Note: the PDK is modified. The flow below ran on ASAP7 with modified .lib files, in which the cells' delays, pin capacitances and power were randomly rescaled. The results are therefore not those of the original ASAP7. The other PDK files (.lef, .gds, wire RC) are unchanged.

===== src/rtl/normalizer_pipe.sv =====
// Two-stage pipelined normalizer: shifts an unsigned Q(W-F).F operand so its leading one sits at bit F,
// reporting shift amount, direction, zero and sticky flags with a valid/ready handshake and a passthrough tag.
module normalizer_pipe #(
  parameter int unsigned W  = 18,
  parameter int unsigned F  = 12,
  parameter int unsigned TW = 4,
  localparam int unsigned SW = $clog2(W)
) (
  input  logic          clk,
  input  logic          rst,
  input  logic          in_valid,
  output logic          in_ready,
  input  logic [W-1:0]  in_x,
  input  logic [TW-1:0] in_tag,
  output logic          out_valid,
  input  logic          out_ready,
  output logic [W-1:0]  out_y,
  output logic [SW-1:0] out_shift,
  output logic          out_lr,
  output logic          out_zero,
  output logic          out_sticky,
  output logic [TW-1:0] out_tag
);

  localparam logic [SW-1:0] FPOS = SW'(F);

  logic          en1;
  logic          en2;
  logic          s1_valid;
  logic [W-1:0]  s1_x;
  logic [TW-1:0] s1_tag;
  logic [SW-1:0] s1_shift;
  logic          s1_lr;
  logic          s1_zero;

  logic [SW-1:0] lead_pos;
  logic          in_zero;
  logic [SW-1:0] shift_c;
  logic          lr_c;
  logic [W-1:0]  y_c;
  logic          sticky_c;

  assign en2      = !out_valid || out_ready;
  assign en1      = !s1_valid || en2;
  assign in_ready = en1;

  // Leading-one detector: the highest set bit wins.
  always_comb begin
    lead_pos = '0;
    for (int unsigned i = 0; i < W; i++) begin
      if (in_x[i]) lead_pos = SW'(i);
    end
  end

  assign in_zero = ~|in_x;

  // Shift magnitude and direction needed to move the leading one to bit F.
  always_comb begin
    shift_c = '0;
    lr_c    = 1'b0;
    if (!in_zero) begin
      if (lead_pos > FPOS) begin
        shift_c = lead_pos - FPOS;
        lr_c    = 1'b1;
      end else begin
        shift_c = FPOS - lead_pos;
      end
    end
  end

  always_ff @(posedge clk) begin
    if (rst) begin
      s1_valid <= 1'b0;
      s1_x     <= '0;
      s1_tag   <= '0;
      s1_shift <= '0;
      s1_lr    <= 1'b0;
      s1_zero  <= 1'b0;
    end else if (en1) begin
      s1_valid <= in_valid;
      if (in_valid) begin
        s1_x     <= in_x;
        s1_tag   <= in_tag;
        s1_shift <= shift_c;
        s1_lr    <= lr_c;
        s1_zero  <= in_zero;
      end
    end
  end

  // Barrel shift; sticky collects the bits that fall off the bottom on a right shift.
  always_comb begin
    y_c      = s1_lr ? (s1_x >> s1_shift) : (s1_x << s1_shift);
    sticky_c = s1_lr && (|(s1_x & ~({W{1'b1}} << s1_shift)));
  end

  always_ff @(posedge clk) begin
    if (rst) begin
      out_valid  <= 1'b0;
      out_y      <= '0;
      out_shift  <= '0;
      out_lr     <= 1'b0;
      out_zero   <= 1'b0;
      out_sticky <= 1'b0;
      out_tag    <= '0;
    end else if (en2) begin
      out_valid <= s1_valid;
      if (s1_valid) begin
        out_y      <= y_c;
        out_shift  <= s1_shift;
        out_lr     <= s1_lr;
        out_zero   <= s1_zero;
        out_sticky <= sticky_c;
        out_tag    <= s1_tag;
      end
    end
  end

endmodule


===== config.mk =====
export PLATFORM = asap7
export DESIGN_NAME = normalizer_pipe
export DESIGN_NICKNAME = d
export VERILOG_FILES = /design/src/rtl/normalizer_pipe.sv
export SDC_FILE = /design/constraint.sdc
export NUM_CORES = 1
export LEC_CHECK = 0
export BUFFER_PORTS_ARGS = -buffer_cell BUFx2_ASAP7_75t_R
export CORE_MARGIN = 1
export CORE_UTILIZATION = 30
export CORNER = WC
export DETAILED_ROUTE_END_ITERATION = 16
export GPL_TIMING_DRIVEN = 0
export PLACE_DENSITY_LB_ADDON = 0.25
export SLEW_MARGIN = 10
export SYNTH_ARGS = -nofsm -noshare
export SYNTH_HDL_FRONTEND = slang
export SYNTH_SLANG_ARGS = --single-unit
export WC_NLDM_LIB_FILES = /design/modified/asap7sc7p5t_AO_RVT_SS_nldm_211120.lib /design/modified/asap7sc7p5t_INVBUF_RVT_SS_nldm_220122.lib /design/modified/asap7sc7p5t_OA_RVT_SS_nldm_211120.lib /design/modified/asap7sc7p5t_SIMPLE_RVT_SS_nldm_211120.lib /design/modified/asap7sc7p5t_SEQ_RVT_SS_nldm_220123.lib

===== constraint.sdc =====
# times in ps, capacitances in fF
create_clock -name clk -period 1240 [get_ports clk]
set_input_delay 248 -clock clk [delete_from_list [all_inputs] [get_ports clk]]
set_output_delay 248 -clock clk [all_outputs]
set_load 0.5 [all_outputs]

===== asap7_excerpts/config.mk =====
# Excerpt of asap7/config.mk
# The design's config.mk overrides what is set with ?=.
export DONT_USE_CELLS          = *x1p*_ASAP7* *xp*_ASAP7*
export DONT_USE_CELLS          += SDF* ICG*
export PLACE_DENSITY ?= 0.60
export MIN_ROUTING_LAYER       ?= M2
export MIN_CLK_ROUTING_LAYER   ?= M4
export MAX_ROUTING_LAYER       ?= M7

===== asap7_excerpts/tech.lef =====
# Excerpt of asap7/lef/asap7_tech_1x_201209.lef
LAYER M2
  TYPE ROUTING ;
  DIRECTION HORIZONTAL ;
  WIDTH 0.018 ;
  PITCH 0.045 0.036 ;
END M2
LAYER M3
  TYPE ROUTING ;
  DIRECTION VERTICAL ;
  PITCH 0.036 ;
  WIDTH 0.018 ;
END M3
LAYER M4
  TYPE ROUTING ;
  DIRECTION HORIZONTAL ;
  PITCH 0.048 ;
  WIDTH 0.024 ;
END M4
LAYER M5
  TYPE ROUTING ;
  DIRECTION VERTICAL ;
  PITCH 0.048 ;
  WIDTH 0.024 ;
END M5
LAYER M6
  TYPE ROUTING ;
  DIRECTION HORIZONTAL ;
  PITCH 0.064 ;
  WIDTH 0.032 ;
END M6
LAYER M7
  TYPE ROUTING ;
  DIRECTION VERTICAL ;
  PITCH 0.064 ;
  WIDTH 0.032 ;
  TYPE ROUTING ;
  DIRECTION VERTICAL ;
END M7
# Excerpt of asap7/lef/asap7sc7p5t_28_R_1x_220121a.lef
SITE asap7sc7p5t
  CLASS CORE ;
  SIZE 0.054 BY 0.270 ;
END asap7sc7p5t

===== asap7_excerpts/setRC.tcl =====
# Excerpt of asap7/setRC.tcl
# kohm/um and fF/um, for estimates until the routed wires are extracted.
set_layer_rc -layer M2 -resistance 4.62311E-02 -capacitance 1.84542E-01
set_layer_rc -layer M3 -resistance 3.63251E-02 -capacitance 1.53955E-01
set_layer_rc -layer M4 -resistance 2.03083E-02 -capacitance 1.89434E-01
set_layer_rc -layer M5 -resistance 1.93005E-02 -capacitance 1.71593E-01
set_layer_rc -layer M6 -resistance 1.18619E-02 -capacitance 1.76146E-01
set_layer_rc -layer M7 -resistance 1.25311E-02 -capacitance 1.47030E-01
set_wire_rc -signal -resistance 3.23151E-02 -capacitance 1.73323E-01
set_wire_rc -clock -resistance 5.13971E-02 -capacitance 1.44549E-01

===== asap7_excerpts/modified/cells.lib =====
/* Modified .lib (not the original ASAP7 values) */
/* Excerpt of the modified library that the flow read. Cells: for some kinds of gate, the type with
   the most instances after synthesis of the first run. It also covers part of the worst setup path
   after layout of the first run. Some of that path's arcs have their delay table, with only the
   index points near the path's slews and loads. Further tables are examples, with their first few
   index points only. All files have the units and conditions of the first. Other cells, attributes
   and tables are omitted. */
/* /design/modified/asap7sc7p5t_AO_RVT_SS_nldm_211120.lib (modified) */
library (asap7sc7p5t_AO_RVT_SS_nldm_211120) {
  delay_model : table_lookup;
  capacitive_load_unit (1,ff);
  leakage_power_unit : "1pW";
  time_unit : "1ps";
  voltage_unit : "1V";
  input_threshold_pct_fall : 50;
  input_threshold_pct_rise : 50;
  nom_voltage : 0.63;
  output_threshold_pct_fall : 50;
  output_threshold_pct_rise : 50;
  slew_lower_threshold_pct_fall : 10;
  slew_lower_threshold_pct_rise : 10;
  slew_upper_threshold_pct_fall : 90;
  slew_upper_threshold_pct_rise : 90;
  lu_table_template (delay_template_7x7_x1) {
    variable_1 : input_net_transition;
    variable_2 : total_output_net_capacitance;
  }
  cell (AO21x1_ASAP7_75t_R) {
    area : 0.08748;
    leakage_power () {
      value : 1547.7;
    }
    pin (Y) {
      direction : output;
      function : "(A1 * A2) + (B)";
      timing () {
        related_pin : "A1";
        timing_sense : positive_unate;
        timing_type : combinational;
        cell_rise (delay_template_7x7_x1) {
          index_1 ("5, 10");
          index_2 ("0.72, 1.44");
          values ( \
            "27.2287, 33.0228", \
            "28.6221, 34.4197" \
          );
        }
      }
    }
    pin (A1) {
      direction : input;
      capacitance : 0.45791;
      rise_capacitance : 0.45791;
      fall_capacitance : 0.451283;
    }
    pin (A2) {
      direction : input;
      capacitance : 0.470144;
      rise_capacitance : 0.469932;
      fall_capacitance : 0.470144;
    }
    pin (B) {
      direction : input;
      capacitance : 0.470935;
      rise_capacitance : 0.467553;
      fall_capacitance : 0.470935;
    }
  }
}
/* /design/modified/asap7sc7p5t_INVBUF_RVT_SS_nldm_220122.lib (modified) */
library (asap7sc7p5t_INVBUF_RVT_SS_nldm_211120) {
  lu_table_template (delay_template_7x7_x1) {
    variable_1 : input_net_transition;
    variable_2 : total_output_net_capacitance;
  }
  power_lut_template (power_template_7x7_x1) {
    variable_1 : input_transition_time;
    variable_2 : total_output_net_capacitance;
  }
  cell (BUFx2_ASAP7_75t_R) {
    area : 0.0729;
    leakage_power () {
      value : 2206.5;
    }
    pin (Y) {
      direction : output;
      function : "A";
      timing () {
        related_pin : "A";
        timing_sense : positive_unate;
        timing_type : combinational;
        cell_fall (delay_template_7x7_x1) {
          index_1 ("5, 10, 20, 40, 80, 160");
          index_2 ("1.44, 2.88, 5.76, 11.52");
          values ( \
            "27.4133, 32.0139, 39.8345, 54.1516", \
            "29.0488, 33.6347, 41.4663, 55.798", \
            "32.6288, 37.2309, 45.0521, 59.4091", \
            "39.5893, 44.199, 51.9892, 66.1972", \
            "50.5752, 55.4905, 63.5804, 78.0154", \
            "64.9388, 70.3809, 78.8949, 93.7016" \
          );
        }
      }
      internal_power () {
        related_pin : "A";
        rise_power (power_template_7x7_x1) {
          index_1 ("5, 10, 20");
          index_2 ("1.44, 2.88");
          values ( \
            "0.260175, 0.272025", \
            "0.256578, 0.268031", \
            "0.248664, 0.25837" \
          );
        }
      }
    }
    pin (A) {
      direction : input;
      capacitance : 0.440655;
      rise_capacitance : 0.440655;
      fall_capacitance : 0.440546;
    }
  }
  cell (INVx1_ASAP7_75t_R) {
    area : 0.04374;
    leakage_power () {
      value : 650.585;
    }
    pin (Y) {
      direction : output;
      function : "!A";
      timing () {
        related_pin : "A";
        timing_sense : negative_unate;
        timing_type : combinational;
        cell_rise (delay_template_7x7_x1) {
          index_1 ("5, 10, 20");
          index_2 ("0.72, 1.44");
          values ( \
            "9.43923, 13.8921", \
            "11.1202, 15.6038", \
            "14.4495, 19.0274" \
          );
        }
      }
    }
    pin (A) {
      direction : input;
      capacitance : 0.491951;
      rise_capacitance : 0.491951;
      fall_capacitance : 0.491395;
    }
  }
}
/* /design/modified/asap7sc7p5t_OA_RVT_SS_nldm_211120.lib (modified) */
library (asap7sc7p5t_OA_RVT_SS_nldm_211120) {
  lu_table_template (delay_template_7x7_x1) {
    variable_1 : input_net_transition;
    variable_2 : total_output_net_capacitance;
  }
  power_lut_template (power_template_7x7_x1) {
    variable_1 : input_transition_time;
    variable_2 : total_output_net_capacitance;
  }
  cell (OA211x2_ASAP7_75t_R) {
    area : 0.11664;
    leakage_power () {
      value : 2401.85;
    }
    pin (Y) {
      direction : output;
      function : "(A1 * B * C) + (A2 * B * C)";
      timing () {
        related_pin : "A1";
        timing_sense : positive_unate;
        timing_type : combinational;
        cell_rise (delay_template_7x7_x1) {
          index_1 ("5, 10");
          index_2 ("1.44, 2.88");
          values ( \
            "44.2657, 51.8993", \
            "45.889, 53.504" \
          );
        }
      }
      internal_power () {
        related_pin : "C";
        when : "(!A1 * A2 * B)";
        rise_power (power_template_7x7_x1) {
          index_1 ("5, 10");
          index_2 ("1.44, 2.88, 5.76");
          values ( \
            "0.194675, 0.199777, 0.207031", \
            "0.19376, 0.198877, 0.206198" \
          );
        }
      }
    }
    pin (A1) {
      direction : input;
      capacitance : 0.393691;
      rise_capacitance : 0.391547;
      fall_capacitance : 0.393691;
    }
    pin (A2) {
      direction : input;
      capacitance : 0.418821;
      rise_capacitance : 0.418821;
      fall_capacitance : 0.418429;
    }
    pin (B) {
      direction : input;
      capacitance : 0.3175;
      rise_capacitance : 0.3175;
      fall_capacitance : 0.313143;
    }
    pin (C) {
      direction : input;
      capacitance : 0.326386;
      rise_capacitance : 0.326386;
      fall_capacitance : 0.320394;
    }
  }
}
/* /design/modified/asap7sc7p5t_SIMPLE_RVT_SS_nldm_211120.lib (modified) */
library (asap7sc7p5t_SIMPLE_RVT_SS_nldm_211120) {
  lu_table_template (delay_template_7x7_x1) {
    variable_1 : input_net_transition;
    variable_2 : total_output_net_capacitance;
  }
  cell (AND2x2_ASAP7_75t_R) {
    area : 0.08748;
    leakage_power () {
      value : 2552.06;
    }
    pin (Y) {
      direction : output;
      function : "(A * B)";
      timing () {
        related_pin : "A";
        timing_sense : positive_unate;
        timing_type : combinational;
        cell_rise (delay_template_7x7_x1) {
          index_1 ("5, 10, 20");
          index_2 ("1.44, 2.88");
          values ( \
            "30.3148, 36.3933", \
            "31.8425, 37.9179", \
            "34.6488, 40.7054" \
          );
        }
      }
    }
    pin (A) {
      direction : input;
      capacitance : 0.483296;
      rise_capacitance : 0.483296;
      fall_capacitance : 0.472126;
    }
    pin (B) {
      direction : input;
      capacitance : 0.529619;
      rise_capacitance : 0.529079;
      fall_capacitance : 0.529619;
    }
  }
  cell (NAND2x1_ASAP7_75t_R) {
    area : 0.08748;
    leakage_power () {
      value : 1030.1;
    }
    pin (Y) {
      direction : output;
      function : "(!A) + (!B)";
      timing () {
        related_pin : "A";
        timing_sense : negative_unate;
        timing_type : combinational;
        cell_rise (delay_template_7x7_x1) {
          index_1 ("5, 10, 20");
          index_2 ("0.72, 1.44, 2.88");
          values ( \
            "11.4731, 15.1111, 22.2337", \
            "12.7333, 16.4025, 23.5548", \
            "15.4449, 19.0918, 26.2442" \
          );
        }
      }
    }
    pin (A) {
      direction : input;
      capacitance : 1.05438;
      rise_capacitance : 1.05438;
      fall_capacitance : 1.01736;
    }
    pin (B) {
      direction : input;
      capacitance : 1.05387;
      rise_capacitance : 1.05376;
      fall_capacitance : 1.05387;
    }
  }
  cell (NOR2x1_ASAP7_75t_R) {
    area : 0.08748;
    leakage_power () {
      value : 1257.85;
    }
    pin (Y) {
      direction : output;
      function : "(!A * !B)";
      timing () {
        related_pin : "A";
        timing_sense : negative_unate;
        timing_type : combinational;
        cell_rise (delay_template_7x7_x1) {
          index_1 ("5, 10");
          index_2 ("0.72, 1.44, 2.88");
          values ( \
            "9.76129, 13.0164, 19.4554", \
            "10.9038, 14.183, 20.6485" \
          );
        }
      }
    }
    pin (A) {
      direction : input;
      capacitance : 0.987215;
      rise_capacitance : 0.958747;
      fall_capacitance : 0.987215;
    }
    pin (B) {
      direction : input;
      capacitance : 1.00344;
      rise_capacitance : 1.00344;
      fall_capacitance : 1.00163;
    }
  }
  cell (OR3x1_ASAP7_75t_R) {
    area : 0.08748;
    leakage_power () {
      value : 1430.07;
    }
    pin (Y) {
      direction : output;
      function : "(A) + (B) + (C)";
      timing () {
        related_pin : "C";
        timing_sense : positive_unate;
        timing_type : combinational;
        cell_fall (delay_template_7x7_x1) {
          index_1 ("5, 10, 20");
          index_2 ("0.72, 1.44, 2.88");
          values ( \
            "47.447, 53.5236, 63.4587", \
            "48.7115, 54.794, 64.7473", \
            "50.9188, 56.9919, 66.9231" \
          );
        }
      }
    }
    pin (A) {
      direction : input;
      capacitance : 0.510736;
      rise_capacitance : 0.510736;
      fall_capacitance : 0.510048;
    }
    pin (B) {
      direction : input;
      capacitance : 0.47514;
      rise_capacitance : 0.469007;
      fall_capacitance : 0.47514;
    }
    pin (C) {
      direction : input;
      capacitance : 0.475624;
      rise_capacitance : 0.467316;
      fall_capacitance : 0.475624;
    }
  }
  cell (TIELOx1_ASAP7_75t_R) {
    area : 0.04374;
    leakage_power () {
      value : 1.35855;
    }
    pin (L) {
      direction : output;
      function : "0";
    }
  }
}
/* /design/modified/asap7sc7p5t_SEQ_RVT_SS_nldm_220123.lib (modified) */
library (asap7sc7p5t_SEQ_RVT_SS_nldm_220123) {
  lu_table_template (delay_template_7x7) {
    variable_1 : input_net_transition;
    variable_2 : total_output_net_capacitance;
  }
  power_lut_template (passive_power_template_7x1) {
    variable_1 : input_transition_time;
  }
  cell (DFFHQNx1_ASAP7_75t_R) {
    area : 0.2916;
    leakage_power () {
      value : 2298.22;
    }
    pin (QN) {
      direction : output;
      function : "IQN";
      timing () {
        related_pin : "CLK";
        timing_sense : non_unate;
        timing_type : rising_edge;
        cell_rise (delay_template_7x7) {
          index_1 ("5, 10, 20");
          index_2 ("0.72, 1.44, 2.88");
          values ( \
            "81.2943, 90.3109, 105.075", \
            "83.4266, 92.4371, 107.208", \
            "87.7692, 96.7739, 111.54" \
          );
        }
      }
    }
    pin (CLK) {
      direction : input;
      capacitance : 0.384109;
      rise_capacitance : 0.384048;
      fall_capacitance : 0.384109;
      internal_power () {
        when : "(!D * !QN)";
        fall_power (passive_power_template_7x1) {
          index_1 ("5, 10, 20");
          values ( \
            "0.595719, 0.592943, 0.587535" \
          );
        }
      }
    }
    pin (D) {
      direction : input;
      capacitance : 0.451264;
      rise_capacitance : 0.451264;
      fall_capacitance : 0.446045;
    }
    ff (IQN,IQNN) {
      clocked_on : "CLK";
      next_state : "!D";
    }
  }
}

Results with the modified .lib:
Word level (Yosys, flattened, before mapping)
Cells that the tools add are included.
{"block": "totals", "regBits": 61, "out_inout_bits": 32}
{"block": "classes", "addsub": 2, "bitwise": 2, "order_cmp": 1, "shift": 3, "n_mux": 22, "reduce_logical": 10}
{"op": "$mux W5", "count": 18}
{"op": "$reduce_or A18 Y1", "count": 2}
{"op": "$and A18 B18 Y18", "count": 1}
{"op": "$mux W18", "count": 1}
{"op": "$not A18 Y18", "count": 1}
{"op": "$shl A18 B5 Y18", "count": 1}
{"op": "$shl A18 B5 Y18 const A", "count": 1}
{"op": "$shr A18 B5 Y18", "count": 1}
{"op": "$gt A5 B4 Y1 const B", "count": 1}
{"op": "$sub A4 B5 Y5 const A", "count": 1}
{"op": "$sub A5 B4 Y5 const B", "count": 1}
{"op": "$reduce_and A2 Y1", "count": 2}
{"op": "$logic_not A1 Y1", "count": 3}
{"op": "$mux W1", "count": 3}
{"op": "$logic_or A1 B1 Y1", "count": 2}
{"op": "$logic_and A1 B1 Y1", "count": 1}

Depth between registers and ports, before layout
Gate-level depths: netlist of the first run.
{"block": "depth", "depth_word": 20, "ltp_mapped": 10}

Least setup slack after synthesis of the first run
Ideal clock, no wire load.
{"block": "synth_path", "path_type": "in2reg", "start": "input in_x[12]", "end": "register s1_shift[3]", "path_slack_ps": 607.1, "n_path_buf": 1, "t_required_ps": 1207.7, "arrival_time_ps": 600.6, "setup_ps": 32.3, "stages": 7, "cell_sequence": "OR2x2 -> OR3x1 -> OR5x1 -> OR3x1 -> AOI211x1 -> OA211x2 -> BUFx2"}
{"block": "synth_between", "elab_chain_cells": 9, "elab_cells_between_ends": 12, "classes_between": "add/sub: 2; order compare: 1; mux: 8; reduce/logical: 1"}
{"item": "from (decl)", "line_no": "13", "source": "input logic [W-1:0] in_x,"}
{"item": "$mux W5 (6 in a row)", "line_no": "51", "source": "if (in_x[i]) lead_pos = SW'(i);"}
{"item": "$sub A4 B5 Y5, or another cell as far along", "line_no": "66", "source": "shift_c = FPOS - lead_pos;"}
{"item": "$mux W5", "line_no": "62", "source": "if (lead_pos > FPOS) begin"}
{"item": "$mux W5 (*)", "line_no": "61", "source": "if (!in_zero) begin"}
{"item": "to (signal assigned)", "line_no": "84", "source": "s1_shift <= shift_c;"}
{"item": "to (decl)", "line_no": "32", "source": "logic [SW-1:0] s1_shift;"}
Mark *: on every way between the ends. The rest lies on a longest branch, timed or not.
A chain may end at the register's enable or synchronous reset.

Worst setup path in the final report of the first run
{"block": "layout_path", "start": "input out_ready", "end": "output in_ready"}
{"block": "layout_between", "elab_chain_cells": 2}
{"item": "from (decl)", "line_no": "16", "source": "input logic out_ready,"}
{"item": "$logic_or A1 B1 Y1", "line_no": "43", "source": "assign en2 = !out_valid || out_ready;"}
{"item": "$logic_or A1 B1 Y1", "line_no": "44", "source": "assign en1 = !s1_valid || en2;"}
{"item": "to (decl)", "line_no": "12", "source": "output logic in_ready,"}
No other way between the ends.

The excerpt's cells in the synthesized netlist of the first run
{"lib_cell": "OA211x2", "count": 87, "area_um2": 10.148}
{"lib_cell": "BUFx2", "count": 85, "area_um2": 6.196}
{"lib_cell": "DFFHQNx1", "count": 59, "area_um2": 17.204}
{"lib_cell": "INVx1", "count": 56, "area_um2": 2.449}
{"lib_cell": "AO21x1", "count": 54, "area_um2": 4.724}
{"lib_cell": "NAND2x1", "count": 40, "area_um2": 3.499}
{"lib_cell": "OR3x1", "count": 40, "area_um2": 3.499}
{"lib_cell": "AND2x2", "count": 17, "area_um2": 1.487}
{"lib_cell": "NOR2x1", "count": 14, "area_um2": 1.225}
{"lib_cell": "TIELOx1", "count": 1, "area_um2": 0.044}
{"lib_cell": "other types (23)", "count": 150, "area_um2": 17.234}
{"lib_cell": "all cells", "count": 603, "area_um2": 67.710}

Cell delays on the worst setup path of the routed design of the first run
Loads are pin plus wire capacitance. Wire resistance can move a delay away from a plain table lookup.
{"block": "layout_path_start", "path_type": "in2out", "port_arrival_ps": 248.0}
{"lib_cell": "BUFx2", "pins": "A -> Y", "edges": "fall -> fall", "input_wire_delay_ps": 0.0, "input_slew_ps": 0.1, "fanout": 2, "load_fF": 1.69, "cell_delay_ps": 26.6}
{"lib_cell": "OR3x1", "pins": "C -> Y", "edges": "fall -> fall", "input_wire_delay_ps": 0.2, "input_slew_ps": 16.1, "fanout": 1, "load_fF": 0.63, "cell_delay_ps": 49.3}
{"lib_cell": "BUFx2", "pins": "A -> Y", "edges": "fall -> fall", "input_wire_delay_ps": 0.1, "input_slew_ps": 20.4, "fanout": 9, "load_fF": 6.56, "cell_delay_ps": 46.8}
{"lib_cell": "BUFx2", "pins": "A -> Y", "edges": "fall -> fall", "input_wire_delay_ps": 0.3, "input_slew_ps": 41.0, "fanout": 1, "load_fF": 0.68, "cell_delay_ps": 37.4}
{"block": "layout_capture", "arrival_time_ps": 408.7, "t_required_ps": 992.0, "path_slack_ps": 583.3}

Results with the modified .lib:
==> results.txt, run 1 <==
Worst Path Max Fanout -> 9
Final Skew -> 6.55 ps
HP Start -> out_lr
Initial core utilization -> 30.5%
WL final -> 1880 um
Post-CTS Setup Repair Bufs -> 0
IO Port Bufs -> 54
Busiest grt layer -> M2
Worst slack, placed -> 556 ps
Most common cell in the netlist -> OA211x2
Clk Latency, worst-skew pair -> 90 ps
Final ANT Viol Nets -> 0
CP Cell Sequence -> BUFx2 > OR3x1 > BUFx2 > BUFx2
Syn Inst Count -> 603
Drc violations -> 0
CTS buffer count -> 9
Initial DRC Count -> 167
H-tree levels -> 3
Dominant cells by area after synthesis -> DFFHQNx1 (25%), OA211x2 (15%), BUFx2 (9.2%)
Slew @ Worst Pin -> 123 ps
Number of synthesis warnings -> 1
Placed Cells -> 767
# diodes -> 0
Synthesized area -> 67.7 um2
Post-synthesis compound-gate area fraction -> 39.5%
Crit path capture type -> output pin
Setup slack, reg-to-reg -> 681 ps
TritonCTS Sinks -> 59
Setup violators final -> 0
Unrepaired setup endpoints after global routing -> no
Clk slew on worst S/H paths -> 29 ps
Flops & latches, synth -> 59
Largest family of logic cells by synthesized area -> compound AO/OA/AOI/OAI gates
Netlist cell types -> 33
Post-DP HPWL -> 1490 um
Cell taking the most area after synthesis -> DFFHQNx1
CP peak stage delay -> 49 ps
Core ar. -> 222 um2
Largest net degree at the start of global routing -> 12
CTS Root Cell -> BUFx4
Syn nets -> 629
Global Route Usage Sum -> 7.85%
Register-to-Register Path Depth -> 8
Fin crit period -> 657 ps
Critical path's most frequent cell -> BUFx2
WP data required -> 992 ps
Most frequent cells after synthesis -> OA211x2 (87), BUFx2 (85), DFFHQNx1 (59), INVx1 (56), AO21x1 (54)
Simple-gate share of the synthesized area -> 21.3%
Final Non-Filler Cells -> 783
Critical path's slowest cell -> OR3x1
Fin crit share -> 53.0%
Post-CTS Hold Fix Bufs -> 0
Rel. slew slack -> 61.6%
DR pass1 iterations -> 4
DR WL/cell -> 2.40 um
First-pass GRT wire length -> 2840 um
Lkg Pwr -> 923 nW
GPL Wtd Cong -> 0.604
Final Max Tran Viols -> 0
Die W -> 17.0 um
Worst Path Class, Setup -> input pin to output pin
Total power -> 0.000192 W
Nets -> 694
Syn avg cell area -> 0.112 um2
GR Util M2 -> 18.9%
CTS tree -> built
Run status -> finished clean
CP top delay family -> buffers and inverters
I/O pins -> 58
Max IR drop VDD -> 0.00158 V
FF-to-FF Start -> s1_shift[1]
Placement row count -> 55
Max frequency -> 1520 MHz
Hold path depth -> 1
Vias per cell -> 7.53
Arrival time worst endpoint -> 409 ps
Vias in the first global route -> 5,207
Share of layout cells above drive strength 1 -> 50.1%
R2r endpoint -> out_y[5]
Filler cells -> 1,139
Vias -> 5,894
Post-route setup TNS -> 0 ps
Global-route track usage on M4 -> 2.15%
Part of the Yosys area used for sequential elements -> 25.4%
PostCTS Resize Cnt -> 0
Startpoint Class -> input pin
Layout area overhead -> 13.7%
Final worst setup slack -> 583 ps
Maximum clock insertion buffer count -> 2
WP buf/inv -> 3
Grt M3 use -> 14.9%
Hold path endpoint -> out_lr
Final Hold Fails -> 0
Die height -> 17.0 um
Yosys top cell area share -> 25.4%
Adder-cell share of the synthesized area -> 0%
Post-synthesis xor/xnor area fraction -> 0%
GRT overflow -> 0
Dominant synthesized flop cell -> DFFHQNx1
Hold WC Path Type -> flop to flop
Total Die Area -> 290 um2
Max-Cap Viols -> 0
Pwr dens -> 2490 nW/um2
Asr flop ratio synth -> 0%
==> worst register-to-register path, delay by kind of cell (launching register included) <==
kind                   cells  stage delay, ps
buffers and inverters      2             114
DFF                        1             117
and+or+nand+nor            2             109
AOI/OAI and AO/OA          4             192
==> layout make-up <==
cell class	count	area, um2	share of cell area (%)
flip-flops and latches	59	17.2	22.3
tie cells	1	0.0437	0.0568
plain buffers	91	6.81	8.84
clock buffers	13	1.88	2.44
inverters	56	2.45	3.18
clock inverters	3	0.277	0.360
well taps	110	3.21	4.17
repair buffers	54	3.94	5.11
multi-input cells	396	41.2	53.5
==> report_power, final <==
group	leakage (nW)	switching [W]	total [W]	internal (W)
Clock	45.3	0.0000157	0.0000605	0.0000447
Combinational	757	0.0000229	0.0000648	0.0000412
Sequential	120	0.00000260	0.0000664	0.0000637
Total	923	0.0000412	0.000192	0.000150
==> flip-flops by register name, indices dropped and copies added, names as in the netlist <==
| name | count |
|---|---|
| s1_lr | 1 |
| out_zero | 1 |
| s1_shift | 4 |
| out_valid | 1 |
| s1_valid | 1 |
| out_tag | 4 |
| s1_zero | 1 |
| out_shift | 4 |
| out_lr | 1 |
| out_y | 18 |
| s1_x | 18 |
| s1_tag | 4 |
| out_sticky | 1 |
==> cell usage in the layout, fill, tap and decap left out, types with 2 or more instances in the layout <==
cell type    n
OR2x2       23
OA33x2       2
INVx5        2
NAND2x1     40
AND5x1       3
AOI21x1     15
OA21x2      42
AOI211x1    12
BUFx4        9
OR3x1       40
BUFx3        4
INVx1       56
NOR2x1      14
OA22x2       4
BUFx2      139
BUFx4f       2
AOI221x1     3
OAI21x1      5
OR4x1        9
BUFx10       2
AND2x2      17
AO21x1      54
OAI22x1      2
OA211x2     87
DFFHQNx1    59
AND3x1       7
AO32x1       3
AND4x1       4
AO221x1      5
==> cell families after synthesis <==
kind of cell | after synthesis
AO/OA/AOI/OAI | 236
AND/OR/NAND/NOR | 160
buffers and inverters | 147
flip-flops | 59
other | 1
==> how the worst max path moves through the flow <==
stage | end | cells past startpoint | from
global route | in_ready | 4 | out_ready
CTS | in_ready | 4 | out_ready
floorplan | s1_shift[3] | 7 | in_x[12]
finish | in_ready | 4 | out_ready
detailed placement | s1_shift[3] | 8 | in_x[12]
global placement | s1_shift[3] | 8 | in_x[12]
==> metrics by stage <==
step                      hold WS (ps)  instance area, um2  utilization (%)
after floorplan                   87.0                67.7                -
final                             92.3                77.0             34.7
after detailed placement          93.8                74.9             33.7
after CTS                         94.1                77.0             34.7
after global placement            90.8                74.9             33.7
after global routing               100                77.0             34.7
==> metal layers <==
metal	wire length [um]	part of all wire, %
M2	764	41
M3	862	46
M4	190	10
M5	63	3.4
M6	0	0
M7	0	0
No activity file was read; power rests on OpenSTA's default activity.
==> run 2: changes to the inputs <==
Settings changed: ABC_AREA from default to 1.
Clock period 1240 ps to 575 ps, I/O delays scaled along.
Results with the modified .lib:
==> results.txt, run 2 <==
Filler cells -> 1,143 (+0.35%)
DR WL/cell -> 2.15 um (-10%)
CTS tree -> built
Dominant synthesized flop cell -> DFFHQNx1
Max-Cap Viols -> 0 (unchanged)
CP Cell Sequence -> BUFx12f > BUFx12f > NOR2x1 > AO21x1 > NOR2x1 > AO21x1 > INVx1 > NOR2x1 > AO21x1 > NOR2x1 > OR3x1 > AND3x1 > OA21x2
Placement row count -> 54 (-1.8%)
Hold WC Path Type -> input pin to flop
M2 WL -> 730 um (-4.5%)
Final ANT Viol Nets -> 0 (unchanged)
Worst Path Max Fanout -> 10 (+1)
WL final -> 1730 um (-8.1%)
Maximum clock insertion buffer count -> 2 (unchanged)
Most frequent cells after synthesis -> NOR2x1 (113), INVx1 (102), AO21x1 (88), OA21x2 (76), DFFHQNx1 (59)
First-pass GRT wire length -> 2650 um (-6.7%)
Post-DP HPWL -> 1400 um (-5.6%)
Initial core utilization -> 30.8% (+0.32 points)
Busiest grt layer -> M2
I/O pins -> 58 (unchanged)
Yosys top cell area share -> 25.8% (+0.39 points)
CP top delay family -> compound AO/OA/AOI/OAI gates
IO Port Bufs -> 54 (unchanged)
Run status -> finished clean
Routed wl M4 -> 141 um (-26%)
Post-CTS Setup Repair Bufs -> 0 (unchanged)
Adder-cell share of the synthesized area -> 0% (unchanged)
CTS buffer count -> 9 (unchanged)
Vias -> 5,351 (-9.2%)
Dominant cells by area after synthesis -> DFFHQNx1 (26%), NOR2x1 (15%), OA21x2 (12%)
Clk Latency, worst-skew pair -> 89 ps (-2 ps)
Crit path capture type -> flop
H-tree levels -> 3 (unchanged)
Post-synthesis xor/xnor area fraction -> 0.240% (+0.24 points)
Number of synthesis warnings -> 1 (unchanged)
Placed Cells -> 787 (+2.6%)
Final Hold Fails -> 0 (unchanged)
Unrepaired setup endpoints after global routing -> no
Simple-gate share of the synthesized area -> 23.6% (+2.3 points)
PostCTS Resize Cnt -> 0 (unchanged)
Initial DRC Count -> 92 (-45%)
Startpoint Class -> flop
Vias in the first global route -> 4,995 (-4.1%)
Asr flop ratio synth -> 0% (unchanged)
Syn nets -> 651 (+3.5%)
Synthesized area -> 66.7 um2 (-1.5%)
Cell taking the most area after synthesis -> DFFHQNx1
Core ar. -> 217 um2 (-2.5%)
TritonCTS Sinks -> 59 (unchanged)
Flops & latches, synth -> 59 (unchanged)
Max frequency -> 1970 MHz
Rel. slew slack -> 65.7% (+4.1 points)
Total length of routed M3 wires -> 820 um (-4.9%)
Most frequent cells in the layout -> NOR2x1 (113), INVx1 (102), BUFx2 (96)
Setup violators final -> 0 (unchanged)
Commonest non-fill, non-tap cell in the layout -> NOR2x1
Pwr dens -> 4990 nW/um2 (+100%)
Share of layout cells above drive strength 1 -> 33.8% (-16 points)
Netlist cell types -> 34 (+3.0%)
Fin crit period -> 508 ps
GRT overflow -> 0 (unchanged)
DR pass1 iterations -> 5 (+1)
Final Skew -> 5.69 ps (-0.863 ps)
Critical path's slowest cell -> DFFHQNx1
Final Max Tran Viols -> 0 (unchanged)
Max IR drop VDD -> 0.00138 V (-13%)
Syn avg cell area -> 0.107 um2 (-5.0%)
# diodes -> 0 (unchanged)
Vias per cell -> 6.66 (-11%)
Grt M3 use -> 15.0% (+0.11 points)
Total Die Area -> 286 um2 (-1.3%)
Post-route setup TNS -> 0 ps (unchanged)
Die W -> 16.9 um (-0.67%)
Layout area overhead -> 13.5%
Arrival time worst endpoint -> 574 ps (+165 ps)
Global-route track usage on M4 -> 1.79% (-0.36 points)
Fin crit share -> 88.3%
Global Route Usage Sum -> 7.48% (-0.37 points)
Largest family of logic cells by synthesized area -> compound AO/OA/AOI/OAI gates
Syn Inst Count -> 625 (+3.6%)
GPL Wtd Cong -> 0.565 (-6.5%)
Most common cell in the netlist -> NOR2x1
Post-CTS Hold Fix Bufs -> 0 (unchanged)
Die height -> 16.9 um (-0.67%)
Largest net degree at the start of global routing -> 11 (-1)
Part of the Yosys area used for sequential elements -> 25.8% (+0.39 points)
WP data required -> 641 ps (-351 ps)
Worst Path Class, Setup -> flop to flop
CP peak stage delay -> 106 ps (+57 ps)
Post-synthesis compound-gate area fraction -> 36.6% (-2.9 points)
CTS Root Cell -> BUFx4
WP buf/inv -> 3 (unchanged)
Nets -> 716 (+3.2%)
Largest registers -> out_y x18, s1_x x18
Slew @ Worst Pin -> 110 ps (-13.1 ps)
Clk slew on worst S/H paths -> 30 ps (about the same)
Lkg Pwr -> 917 nW (-0.63%)
GR Util M2 -> 17.5% (-1.4 points)
Drc violations -> 0 (unchanged)
Critical path's most frequent cell -> NOR2x1
Final Non-Filler Cells -> 803 (+2.6%)
run 2: changes by cell type after synthesis, moves of 11 or more:
cell	change
NOR2x1	+99
NAND2x1	-20
OR2x2	-23
BUFx2	-43
AND2x2	-11
OR3x1	-29
OA21x2	+34
INVx1	+46
OA211x2	-69
AO21x1	+34
run 2: stage by stage:
stage          utilization [%]  hold slack, ps  worst slack (ps)  power, W  area [um2]
3_3_place_gp              34.1            89.5              72.7  0.000265        73.8
6_report                  35.0            64.0              67.4  0.000378        75.7
3_5_place_dp              34.1            90.7              67.8  0.000265        73.8
5_1_grt                   35.0            56.0              51.0  0.000388        75.7
4_1_cts                   35.0            60.9              69.5  0.000379        75.7
2_1_floorplan                -            86.7              97.4  0.000243        66.7
run 2: layer usage:
layer / vias up / share of wire, %
M1: 2168 / -
M2: 2865 / 42
M3: 282 / 47
M4: 36 / 8.2
M5: 0 / 2.0
M6: 0 / 0
M7: - / 0
run 2: kinds of logic (layout without fill, tap and decap cells):
| logic type | after synthesis | in the layout |
|---|---|---|
| flops | 59 | 59 |
| compound gates | 234 | 234 |
| simple gates | 174 | 174 |
| buf+inv | 156 | 226 |
| other cells | 1 | 1 |
| xor+xnor | 1 | 1 |
run 2: worst paths after layout:
check	to	start	depth (start not counted)	slack (ps)
worst min register to register	out_tag[0]	out_tag[0]	1	90
worst min-delay path	s1_valid	in_valid	2	64
worst max register to register	out_y[9]	s1_shift[0]	13	67
worst max-delay path	out_y[9]	s1_shift[0]	13	67
run 2: power by group:
group / total [W] / internal [W] / switching, W
combinational: 0.000120 / 0.0000707 / 0.0000481
sequential: 0.000142 / 0.000137 / 0.00000484
clock: 0.000117 / 0.0000846 / 0.0000319
total: 0.000378 / 0.000292 / 0.0000848
run 2: area by class of cell:
| type | instances | area (um2) | area share [%] |
|---|---|---|---|
| Multi-Input combinational cell | 409 | 40.3 | 53.3 |
| Sequential cell | 59 | 17.2 | 22.7 |
| Inverter | 104 | 4.67 | 6.16 |
| Buffer | 52 | 4.46 | 5.89 |
| Timing Repair Buffer | 54 | 3.94 | 5.20 |
| Tap cell | 108 | 3.15 | 4.16 |
| Clock buffer | 14 | 1.76 | 2.33 |
| Clock inverter | 2 | 0.146 | 0.193 |
| Tie cell | 1 | 0.0437 | 0.0578 |
